$ cat src/rtl/clkdiv_pkg.sv
// Shared constants and helpers for the multi-channel clock divider.
package clkdiv_pkg;

  // Reset-time divisor and high-time applied to every channel.
  localparam int DIV_INIT_DEF  = 50;
  localparam int HIGH_INIT_DEF = 25;

  // Width of a channel index; at least one bit even for a single channel.
  function automatic int calc_chw(input int n);
    return (n > 1) ? $clog2(n) : 1;
  endfunction

endpackage

$ cat src/rtl/clkdiv_chan.sv
// One divider channel: active/pending configuration pair, period counter,
// registered divided clock and rising-edge tick.
module clkdiv_chan
  import clkdiv_pkg::*;
#(
  parameter int WIDTH     = 16,
  parameter int DIV_INIT  = DIV_INIT_DEF,
  parameter int HIGH_INIT = HIGH_INIT_DEF
) (
  input  logic             clk,
  input  logic             rst,
  input  logic             ena,
  input  logic             sync,
  input  logic             wr_en,
  input  logic [WIDTH-1:0] wr_div,
  input  logic [WIDTH-1:0] wr_high,
  output logic             pending,
  output logic             clkout,
  output logic             tick
);

  logic [WIDTH-1:0] cnt, cnt_next;
  logic [WIDTH-1:0] div_a, div_next;
  logic [WIDTH-1:0] high_a, high_next;
  logic [WIDTH-1:0] pend_div, pend_div_next;
  logic [WIDTH-1:0] pend_high, pend_high_next;
  logic             pending_next;
  logic             clkout_next;
  logic             tick_next;
  // fresh: the next enabled edge starts a new period at cnt=0 (after reset,
  // or after a configuration was swapped in while the channel was disabled).
  logic             fresh, fresh_next;

  logic             stopped_old;
  logic             wrap;
  logic             apply;
  logic [WIDTH-1:0] div_use;
  logic [WIDTH-1:0] high_use;
  logic             run_use;
  logic [WIDTH-1:0] cnt_inc;

  // Next-state logic: configuration swap, counter advance and output levels.
  always_comb begin
    stopped_old = (div_a < WIDTH'(2));
    wrap        = !stopped_old && (cnt >= div_a - WIDTH'(1));
    apply       = pending && (sync || !ena || stopped_old || fresh || wrap);
    div_use     = apply ? pend_div  : div_a;
    high_use    = apply ? pend_high : high_a;
    run_use     = (div_use >= WIDTH'(2)) && (high_use != '0);
    cnt_inc     = cnt + WIDTH'(1);

    cnt_next       = cnt;
    clkout_next    = clkout;
    tick_next      = 1'b0;
    fresh_next     = fresh;
    div_next       = div_use;
    high_next      = high_use;
    pending_next   = apply ? 1'b0 : pending;
    pend_div_next  = pend_div;
    pend_high_next = pend_high;

    // A write is only accepted while nothing is pending, so it never
    // collides with the swap above and always waits for a later boundary.
    if (wr_en) begin
      pend_div_next  = wr_div;
      pend_high_next = wr_high;
      pending_next   = 1'b1;
    end

    if (sync) begin
      cnt_next    = '0;
      clkout_next = run_use;
      tick_next   = run_use;
      fresh_next  = 1'b0;
    end else if (!ena) begin
      if (apply) begin
        fresh_next = 1'b1;
      end
    end else if (div_use < WIDTH'(2)) begin
      cnt_next    = '0;
      clkout_next = 1'b0;
      fresh_next  = 1'b0;
    end else if (fresh || stopped_old || wrap) begin
      cnt_next    = '0;
      clkout_next = (high_use != '0);
      tick_next   = clkout_next && (fresh || stopped_old || apply || !clkout);
      fresh_next  = 1'b0;
    end else begin
      cnt_next    = cnt_inc;
      clkout_next = (cnt_inc < high_a);
    end
  end

  // State registers with asynchronous active-low reset.
  always_ff @(posedge clk or negedge rst) begin
    if (!rst) begin
      cnt       <= '0;
      div_a     <= WIDTH'(DIV_INIT);
      high_a    <= WIDTH'(HIGH_INIT);
      pend_div  <= '0;
      pend_high <= '0;
      pending   <= 1'b0;
      clkout    <= 1'b0;
      tick      <= 1'b0;
      fresh     <= 1'b1;
    end else begin
      cnt       <= cnt_next;
      div_a     <= div_next;
      high_a    <= high_next;
      pend_div  <= pend_div_next;
      pend_high <= pend_high_next;
      pending   <= pending_next;
      clkout    <= clkout_next;
      tick      <= tick_next;
      fresh     <= fresh_next;
    end
  end

endmodule

$ cat src/rtl/clkdiv_multi.sv
// Multi-channel programmable clock divider: write decode, ready mux and
// NCH independent divider channels.
module clkdiv_multi
  import clkdiv_pkg::*;
#(
  parameter int NCH       = 2,
  parameter int WIDTH     = 16,
  parameter int DIV_INIT  = DIV_INIT_DEF,
  parameter int HIGH_INIT = HIGH_INIT_DEF
) (
  input  logic                      clk,
  input  logic                      rst,
  input  logic [NCH-1:0]            ena,
  input  logic                      sync,
  input  logic                      wr_valid,
  output logic                      wr_ready,
  input  logic [calc_chw(NCH)-1:0]  wr_ch,
  input  logic [WIDTH-1:0]          wr_div,
  input  logic [WIDTH-1:0]          wr_high,
  output logic [NCH-1:0]            clkout,
  output logic [NCH-1:0]            tick
);

  localparam int CHW = calc_chw(NCH);

  logic [NCH-1:0] pending;
  logic [NCH-1:0] wr_en;

  // Ready mux: an out-of-range channel matches nothing, so it reads ready
  // and the write is silently dropped.
  always_comb begin
    wr_ready = 1'b1;
    for (int i = 0; i < NCH; i++) begin
      if (wr_ch == CHW'(i)) begin
        wr_ready = !pending[i];
      end
    end
  end

  genvar gi;
  generate
    for (gi = 0; gi < NCH; gi++) begin : g_chan
      assign wr_en[gi] = wr_valid && wr_ready && (wr_ch == CHW'(gi));

      clkdiv_chan #(
        .WIDTH     (WIDTH),
        .DIV_INIT  (DIV_INIT),
        .HIGH_INIT (HIGH_INIT)
      ) u_chan (
        .clk     (clk),
        .rst     (rst),
        .ena     (ena[gi]),
        .sync    (sync),
        .wr_en   (wr_en[gi]),
        .wr_div  (wr_div),
        .wr_high (wr_high),
        .pending (pending[gi]),
        .clkout  (clkout[gi]),
        .tick    (tick[gi])
      );
    end
  endgenerate

endmodule
$ cat config.mk
export PLATFORM = ihp-sg13g2
export DESIGN_NAME = clkdiv_multi
export DESIGN_NICKNAME = d
export VERILOG_FILES = /design/src/rtl/clkdiv_pkg.sv /design/src/rtl/clkdiv_chan.sv /design/src/rtl/clkdiv_multi.sv
export SDC_FILE = /design/constraint.sdc
export NUM_CORES = 1
export LEC_CHECK = 0
export BUFFER_PORTS_ARGS = -buffer_cell sg13g2_buf_4
export CAP_MARGIN = 30
export CORE_MARGIN = 17
export CORE_UTILIZATION = 40
export DETAILED_ROUTE_END_ITERATION = 7
export SYNTH_ARGS = -nofsm -noshare
export SYNTH_HDL_FRONTEND = slang
export SYNTH_SLANG_ARGS = --single-unit
$ cat constraint.sdc
create_clock -name clk -period 6.5 [get_ports clk]
set_input_delay 0.975 -clock clk [delete_from_list [all_inputs] [get_ports clk]]
set_output_delay 0.975 -clock clk [all_outputs]
set_load 0.1 [all_outputs]
==> results.cfg, run 1 <==
[finish]
post-route-util = 0.4540
fillers = 2585
seq_area_um2 = 8230
drive_gt1_frac = 0.08047
multi_input_area_um2 = 8780
diodes = 0
nets = 1226
final_design_area_no_fill_um2 = 20070
syn_to_final_growth_pct = 10.37

[detailed_routing]
drt_pre_antenna_iters = 5
drtIter0Drc = 362
vias = 8171
post_drt_wl_per_cell_um = 29.40
wirelength_mm = 35.08
route.detailed.drc = 0
viasPerCell = 6.849
detail-route-antenna-nets = 0

[floorplan]
core-area_um2 = 44210
ioPinCount = 44
chipHeight_um = 247.2
initial_utilization = 0.4113
die-area_um2 = 61120
num_rows = 55
taps = 0
die_w_um = 247.2

[sta]
fin_crit_sh = 0.4601
drv_fanout = 1
rsz0062_at_grt = false
whs_ns = 0.3039
fin_crit_ns = 2.991
final.setup.tns_ns = 0
fmax_mhz = 334.4
relSlewSlack = 0.6823
slew_viol_final = 0
fin_skew_ns = 0.009660
worstMarginPinSlew_ns = 0.7965
timing_hold_violations_final = 0
finalSetupViolCount = 0

[global_routing]
grt_pass1_vias = 8420
grt_pass1_wl_mm = 55.74
grtUsageTotal = 0.07652
antenna_found_initial = 0
overflow = 0
grt_start_max_net_pins = 17

[critical_path]
crit_fanout = 8
rrSetupSlack_ns = 3.51
endpoint_kind = flop
crit_arrival_ns = 3.24
critPathLaunchType = flop
timing.rr.end = g_chan[0].u_chan.div_a[0]$_DFF_PN0_
worstRegToRegCells = 11
path_class = reg -> reg
crit_path_start = g_chan[0].u_chan.div_a[1]$_DFF_PN1_
rr_startpoint = g_chan[0].u_chan.div_a[1]$_DFF_PN1_
cp.required_ns = 6.75

[clock_network]
cts_tree = done
clkTransAtPathRegs_ns = 0.03
post-cts-setup-buffer-count = 0
clockRootBuffer = buf_8
cts_hold_buf = 0
cts_made_buffers = 49
htreeDepth = 5
clk_latency_ns = 0.37
cts_sinks = 168
cts_resized = 0
clock_path_buffers = 3

[outcome]
status = finished with violations
violations = fanout limit

[min_path]
hold_path.class = reg -> reg
whs_path_depth = 1
worstHoldStart = g_chan[0].u_chan.pend_high[3]$_DFFE_PN0P_
min_to = g_chan[0].u_chan.high_a[3]$_DFF_PN1_

[run]
max_cap_violations = 0

[logic_synthesis]
netlist_instances = 1120
ys_seq_area_frac = 0.4526
syn_area_per_cell_um2 = 16.24
ys_seq_elements = 168
synth_nets = 1159
synthesis.area_um2 = 18180
yosysUniqueCellTypes = 32
synth.yosys.warnings = 1
synth_flop_cell = dfrbpq_1

[placed_design]
gp_congestion = 0.4966
io_buffers = 43
hpwl_mm = 27.48
placed_cell_area_um2 = 18520

[power_and_ir_drop]
power_density_nw_per_um2 = 180.6
power.total_uw = 3625
leakage_uw = 1.635
ir_worst_vdd_v = 0.003930
[critical path, cell delays in order, from the launching register on]
cell	delay, ns
dfrbpq_1	0.26
nor2b_1	0.28
nand4_1	0.25
nor3_1	0.31
mux2_1	0.23
a221oi_1	0.15
a21o_1	0.14
a21oi_1	0.15
o21ai_1	0.37
buf_1	0.28
buf_1	0.26
mux2_1	0.21
[layout make-up]
| type | count | share of cell area |
|---|---|---|
| Sequential cell | 168 | 0.4101 |
| Timing Repair Buffer | 124 | 0.06039 |
| Multi-Input combinational cell | 789 | 0.4375 |
| Inverter | 55 | 0.01492 |
| Clock buffer | 49 | 0.07495 |
| Clock inverter | 8 | 0.002170 |
[through the flow]
step                      cells  setup slack, ns
after floorplan            1120            3.905
after global placement     1136            3.658
after detailed placement   1136            3.553
after CTS                  1193            3.510
after global routing       1193            3.234
final                      1193            3.509
[logic make-up (layout without fill, tap and decap cells)]
kind of cell,after synthesis,in the layout,synth area share
AOI/OAI and AO/OA,243,243,0.1377
xor gates and xnor gates,22,22,0.01756
buffers and inverters,163,236,0.06456
DFF,168,168,0.4526
muxes,129,129,0.1287
and+or+nand+nor,395,395,0.1988
[Yosys cell counts (all sizes together), types with 24 or more instances]
library cell  count  area share
a22oi            33       0.020
nor4             32       0.020
nand2b           25       0.012
nor2             61       0.025
dfrbpq          168        0.45
buf             108       0.048
o21ai           105       0.052
a221oi           24       0.019
mux2            129        0.13
a21o             29       0.020
nand4            30       0.018
a21oi            52       0.026
nand2            74       0.030
inv              55       0.016
nor2b            31       0.015
nand3            40       0.020
nor3             29       0.014
[flip-flops by register name (all words and copies together) (netlist names)]
| register | flops |
|---|---|
| g_chan.u_chan.high_a | 32 |
| g_chan.u_chan.pend_div | 32 |
| g_chan.u_chan.pend_high | 32 |
| g_chan.u_chan.tick | 2 |
| g_chan.u_chan.div_a | 32 |
| g_chan.u_chan.clkout | 2 |
| g_chan.u_chan.cnt | 32 |
| g_chan.u_chan.pending | 2 |
| g_chan.u_chan.fresh | 2 |
[per-layer routing]
metal | global-route usage | vias to the layer above | share of wire | wire, um
Metal1 | - | 4251 | - | -
Metal5 | 0 | - | 0.00017 | 6
Metal3 | 0.1313 | 127 | 0.47 | 16620
Metal4 | 0 | 2 | 0.019 | 665
Metal2 | 0.1794 | 3791 | 0.51 | 17780
[cells in the final DEF, fill, tap and decap left out, types with 33 or more instances in the layout]
cell type and count:
a21oi_1 51, a22oi_1 33, buf_1 81, buf_4 43, buf_8 33, dfrbpq_1 168
inv_1 63, mux2_1 129, nand2_1 74, nand3_1 40, nor2_1 59, o21ai_1 105
[worst max path at each step]
stage	cells after the start	to	slack [ns]
floorplan	2	wr_ready	3.91
global route	12	g_chan[0].u_chan.div_a[1]$_DFF_PN1_	3.23
global placement	11	g_chan[0].u_chan.div_a[15]$_DFF_PN0_	3.66
finish	11	g_chan[0].u_chan.div_a[0]$_DFF_PN0_	3.51
detailed placement	11	g_chan[0].u_chan.div_a[0]$_DFF_PN0_	3.55
CTS	11	g_chan[0].u_chan.div_a[0]$_DFF_PN0_	3.51
[power breakdown]
group	switching [uW]	internal [uW]
logic	291	303
clock network	340	733
registers	217	1740
total	847	2780
Power figures use the tool's default switching activity.
==> inputs of run 2 (changes only) <==
Clock period 6.5 ns to 2.9 ns, I/O delays scaled along.
==> run 2 against run 1 <==
  * The run still ends with fanout limit unresolved
  * Wire length increased by 0.22%
  * Hold slack got worse by 0.051 ns
  * Via count grew 0.24%
  * Sequential power grew 120%
==> results.cfg, run 2 (same netlist as run 1, synthesis figures left out) <==
[outcome]
status = finished with violations
violations = fanout limit

[detailed_routing]
route.detailed.drc = 0
drtIter0Drc = 428
highest_layer = Metal5
dr_wl_metal3_mm = 16.38
viasPerCell = 6.837
detail-route-antenna-nets = 0
metal2_length_mm = 17.88
vias = 8191
wirelength_mm = 35.15
dr_wl_metal4_um = 856
post_drt_wl_per_cell_um = 29.34
drt_pre_antenna_iters = 5

[sta]
final.setup.tns_ns = 0
worstMarginPinSlew_ns = 0.4144
drv_fanout = 1
relSlewSlack = 0.8347
whs_ns = 0.2526
timing_hold_violations_final = 0
rsz0062_at_grt = false
fin_crit_sh = 0.9203
fin_skew_ns = 0.01218
fin_crit_ns = 2.669
finalSetupViolCount = 0
fmax_mhz = 374.7
slew_viol_final = 0

[finish]
layout_commonest_cell = dfrbpq_1
seq_area_um2 = 8230
diodes = 0
drive_gt1_frac = 0.08264
multi_input_area_um2 = 8780
syn_to_final_growth_pct = 10.60
fillers = 2548
nets = 1231
final_cell_mix = dfrbpq_1 (168), mux2_1 (129), o21ai_1 (105)

[floorplan]
core-area_um2 = 44210
die-area_um2 = 61120
num_rows = 55
taps = 0
ioPinCount = 44
chipHeight_um = 247.2
initial_utilization = 0.4113
die_w_um = 247.2

[clock_network]
htreeDepth = 5
cts_hold_buf = 0
cts_made_buffers = 49
clk_latency_ns = 0.38
clockRootBuffer = buf_8
clock_path_buffers = 3
cts_sinks = 168
cts_resized = 0
cts_tree = done
clkTransAtPathRegs_ns = 0.03
post-cts-setup-buffer-count = 0

[critical_path]
rrSetupSlack_ns = 0.23
crit_path_frequent_cell = buf_1
timing.rr.end = g_chan[0].u_chan.high_a[2]$_DFF_PN0_
worstRegToRegCells = 13
critPathCapture = g_chan[0].u_chan.high_a[2]$_DFF_PN0_
crit_buf_inv = 3
crit_fanout = 8
critPathLaunchType = flop
path_class = reg -> reg
rr_startpoint = g_chan[0].u_chan.div_a[1]$_DFF_PN1_
endpoint_kind = flop
crit_cells = 13
crit_arrival_ns = 2.92
crit_family = simple AND/OR/NAND/NOR gates
max_stage_delay_ns = 0.28
cpMaxStageDelayCell = nor4_1
worstPathCellList = nor2b_1 > nand4_1 > nor2_1 > mux2_1 > nor4_1 > a221oi_1 > a21o_1 > a21oi_1 > o21ai_1 > buf_1 > buf_1 > buf_1 > mux2_1
cp.required_ns = 3.15
crit_path_start = g_chan[0].u_chan.div_a[1]$_DFF_PN1_

[run]
max_cap_violations = 0

[global_routing]
overflow = 0
antenna_found_initial = 0
grtUsageTotal = 0.07602
grt_pass1_vias = 8267
grt_start_max_net_pins = 17
grt_pass1_wl_mm = 55.04

[power_and_ir_drop]
ir_worst_vdd_v = 0.005400
p_int_uw = 6223
leakage_uw = 1.637
power_density_nw_per_um2 = 404.1
p_switching_uw = 1901
clockPowerShare = 0.296
power.total_uw = 8127
swShare = 0.2340
power.share.sequential = 0.539
comb_power_share = 0.165

[placed_design]
gp_congestion = 0.5000
hpwl_mm = 27.29
io_buffers = 43

[min_path]
hold_path.class = in -> async
## run 2: cell count changes in the layout (fill, tap and decap cells not counted)
cell | previous run | this run
buf_1 | 81 | 83
buf_2 | 0 | 3
## run 2: routing by layer
metal	vias to the layer above	GRT usage
Metal3	191	0.1273
Metal2	3756	0.1822
Metal1	4242	-
Metal5	-	0
Metal4	2	0
## run 2: final cells by class
type,count,area share
Clock buffer,49,0.07479
Clock inverter,8,0.002165
Inverter,55,0.01489
Multi-Input combinational cell,789,0.4366
Sequential cell,168,0.4092
Timing Repair Buffer,129,0.06234
## run 2: per-stage QoR
stage | utilization | instances | instance area [um2] | worst slack [ns]
finish | 0.4549 | 1198 | 20110 | 0.2312
global route | 0.4549 | 1198 | 20110 | 0.01185
floorplan | - | 1120 | 18180 | 0.7594
CTS | 0.4549 | 1198 | 20110 | 0.2806
global placement | 0.4199 | 1141 | 18560 | 0.3739
detailed placement | 0.4199 | 1141 | 18560 | 0.2894
## run 2: power by group through the flow
| stage | Sequential (uW) | Combinational (uW) | Clock (uW) |
|---|---|---|---|
| global placement | 4400 | 1300 | 0 |
| detailed placement | 4410 | 1320 | 0 |
| CTS | 4390 | 1330 | 2430 |
| global route | 4460 | 1470 | 2530 |
| floorplan | 4110 | 1270 | 0 |
| finish | 4380 | 1340 | 2410 |
## run 2: worst min-delay path by stage
stage | from | end
after floorplan | g_chan[0].u_chan.pend_high[0]$_DFFE_PN0P_ | g_chan[0].u_chan.high_a[0]$_DFF_PN1_
after global placement | g_chan[1].u_chan.pend_div[5]$_DFFE_PN0P_ | g_chan[1].u_chan.div_a[5]$_DFF_PN1_
after detailed placement | g_chan[0].u_chan.fresh$_DFFE_PN1P_ | g_chan[0].u_chan.fresh$_DFFE_PN1P_
after CTS | wr_high[10] | g_chan[0].u_chan.pend_high[10]$_DFFE_PN0P_
after global routing | wr_high[11] | g_chan[0].u_chan.pend_high[11]$_DFFE_PN0P_
final | rst | g_chan[1].u_chan.div_a[12]$_DFF_PN0_
==> inputs of run 3 (changes only) <==
Settings changed: CELL_PAD_IN_SITES_DETAIL_PLACEMENT set to 2, CELL_PAD_IN_SITES_GLOBAL_PLACEMENT set to 2, PLACE_DENSITY_LB_ADDON set to 0.1.
==> run 3 against run 2 <==
  * The run still ends with fanout limit unresolved
  * Sequential power increased by 0.9%
  * Setup slack better by 0.054 ns
  * Utilization grew 0.18 points
  * Combinational power is 4% higher
  * Final area up 0.39%
  * Power grew 1.6%
  * Largest cell class unchanged
  * Largest power group unchanged
  * Highest routed layer is now Metal4
==> results.cfg, run 3 (same netlist as run 1, synthesis figures left out) <==
[sta]
rsz0062_at_grt = false
fin_skew_ns = 0.006078
fin_crit_sh = 0.9018
finalSetupViolCount = 0
relSlewSlack = 0.6904
drv_fanout = 1
worstMarginPinSlew_ns = 0.7763
fin_crit_ns = 2.615
slew_viol_final = 0
timing_hold_violations_final = 0
fmax_mhz = 382.4
final.setup.tns_ns = 0

[critical_path]
crit_buf_inv = 2
crit_family = simple AND/OR/NAND/NOR gates
crit_fanout = 8
cp.required_ns = 3.15
rrSetupSlack_ns = 0.28
max_stage_delay_ns = 0.33
crit_arrival_ns = 2.87
worstPathCellList = nand2b_1 > or4_1 > nor4_1 > mux2_1 > nor4_1 > a22oi_1 > a21oi_2 > a21o_1 > buf_2 > buf_1 > mux2_1
endpoint_kind = flop
cpMaxStageDelayCell = or4_1
path_class = reg -> reg
critPathLaunchType = flop

[clock_network]
cts_resized = 0
htreeDepth = 5
cts_sinks = 168
clkTransAtPathRegs_ns = 0.03
cts_hold_buf = 0
clockRootBuffer = buf_8
post-cts-setup-buffer-count = 0
cts_made_buffers = 49
clk_latency_ns = 0.37
clock_path_buffers = 3
cts_tree = done

[floorplan]
die-area_um2 = 61120
initial_utilization = 0.4113
taps = 0
ioPinCount = 44
core-area_um2 = 44210
die_w_um = 247.2
chipHeight_um = 247.2
num_rows = 55

[run]
max_cap_violations = 0

[detailed_routing]
route.detailed.drc = 0
drtIter0Drc = 377
dr_wl_metal3_mm = 20.40
highest_layer = Metal4
post_drt_wl_per_cell_um = 35.60
drt_pre_antenna_iters = 4
dr_wl_metal4_um = 317
metal2_length_mm = 22.11
detail-route-antenna-nets = 0
viasPerCell = 6.902
wirelength_mm = 42.83
vias = 8303

[global_routing]
overflow = 0
grt_pass1_vias = 9427
grtUsageTotal = 0.09371
antenna_found_initial = 0
grt_start_max_net_pins = 17
grt_pass1_wl_mm = 67.06

[power_and_ir_drop]
leakage_uw = 1.598
ir_worst_vdd_v = 0.008052
power_density_nw_per_um2 = 409.1

[finish]
nets = 1236
diodes = 0
drive_gt1_frac = 0.08562
stdcell_count = 1203
layout_commonest_cell = dfrbpq_1
final_cell_mix = dfrbpq_1 (168), mux2_1 (129), o21ai_1 (105)
syn_to_final_growth_pct = 11.03
post-route-util = 0.4567
fillers = 2809

[placed_design]
hpwl_mm = 33.36
gp_congestion = 0.4933
io_buffers = 43
place_inst = 1146

[outcome]
status = finished with violations
violations = fanout limit

[min_path]
hold_path.class = in -> reg
-- run 3: power by group --
part | total (uW) | switching (uW) | internal (uW)
clock network | 2450 | 800 | 1640
registers | 4420 | 518 | 3900
logic | 1400 | 710 | 688
total | 8260 | 2030 | 6230
-- run 3: stage by stage --
step                setup WS, ns  cell area [um2]  hold slack [ns]  power, uW
detailed placement        0.2999            18640           0.2957       5838
floorplan                 0.7594            18180           0.2695       5374
global route             0.01733            20190           0.2314       8639
finish                    0.2849            20190           0.2641       8259
global placement          0.3725            18640           0.2949       5786
CTS                       0.2855            20190           0.2354       8305
-- run 3: final timing paths --
kind / start / to / depth (start not counted)
worst max register to register: g_chan[1].u_chan.div_a[1]$_DFF_PN1_ / g_chan[1].u_chan.div_a[6]$_DFF_PN0_ / 11
min in group asynchronous: rst / g_chan[0].u_chan.div_a[13]$_DFF_PN0_ / 1
worst max-delay path: g_chan[1].u_chan.div_a[1]$_DFF_PN1_ / g_chan[1].u_chan.div_a[6]$_DFF_PN0_ / 11
worst min-delay path: wr_high[15] / g_chan[1].u_chan.pend_high[15]$_DFFE_PN0P_ / 2
worst min register to register: g_chan[0].u_chan.pend_div[4]$_DFFE_PN0P_ / g_chan[0].u_chan.div_a[4]$_DFF_PN1_ / 1
max in group asynchronous: rst / g_chan[1].u_chan.div_a[12]$_DFF_PN0_ / 4
-- run 3: layer usage --
metal,vias up,GRT usage
Metal5,-,0
Metal4,0,0
Metal1,4263,-
Metal2,3984,0.2197
Metal3,56,0.1608
-- run 3: cell type report --
class                      count  area [um2]  area share
multi-input combinational    789        8780      0.4349
sequential                   168        8230      0.4077
clock buffer                  49        1504     0.07450
timing repair buffer         134        1332     0.06597
inverter                      55       299.4     0.01483
clock inverter                 8       43.55    0.002157
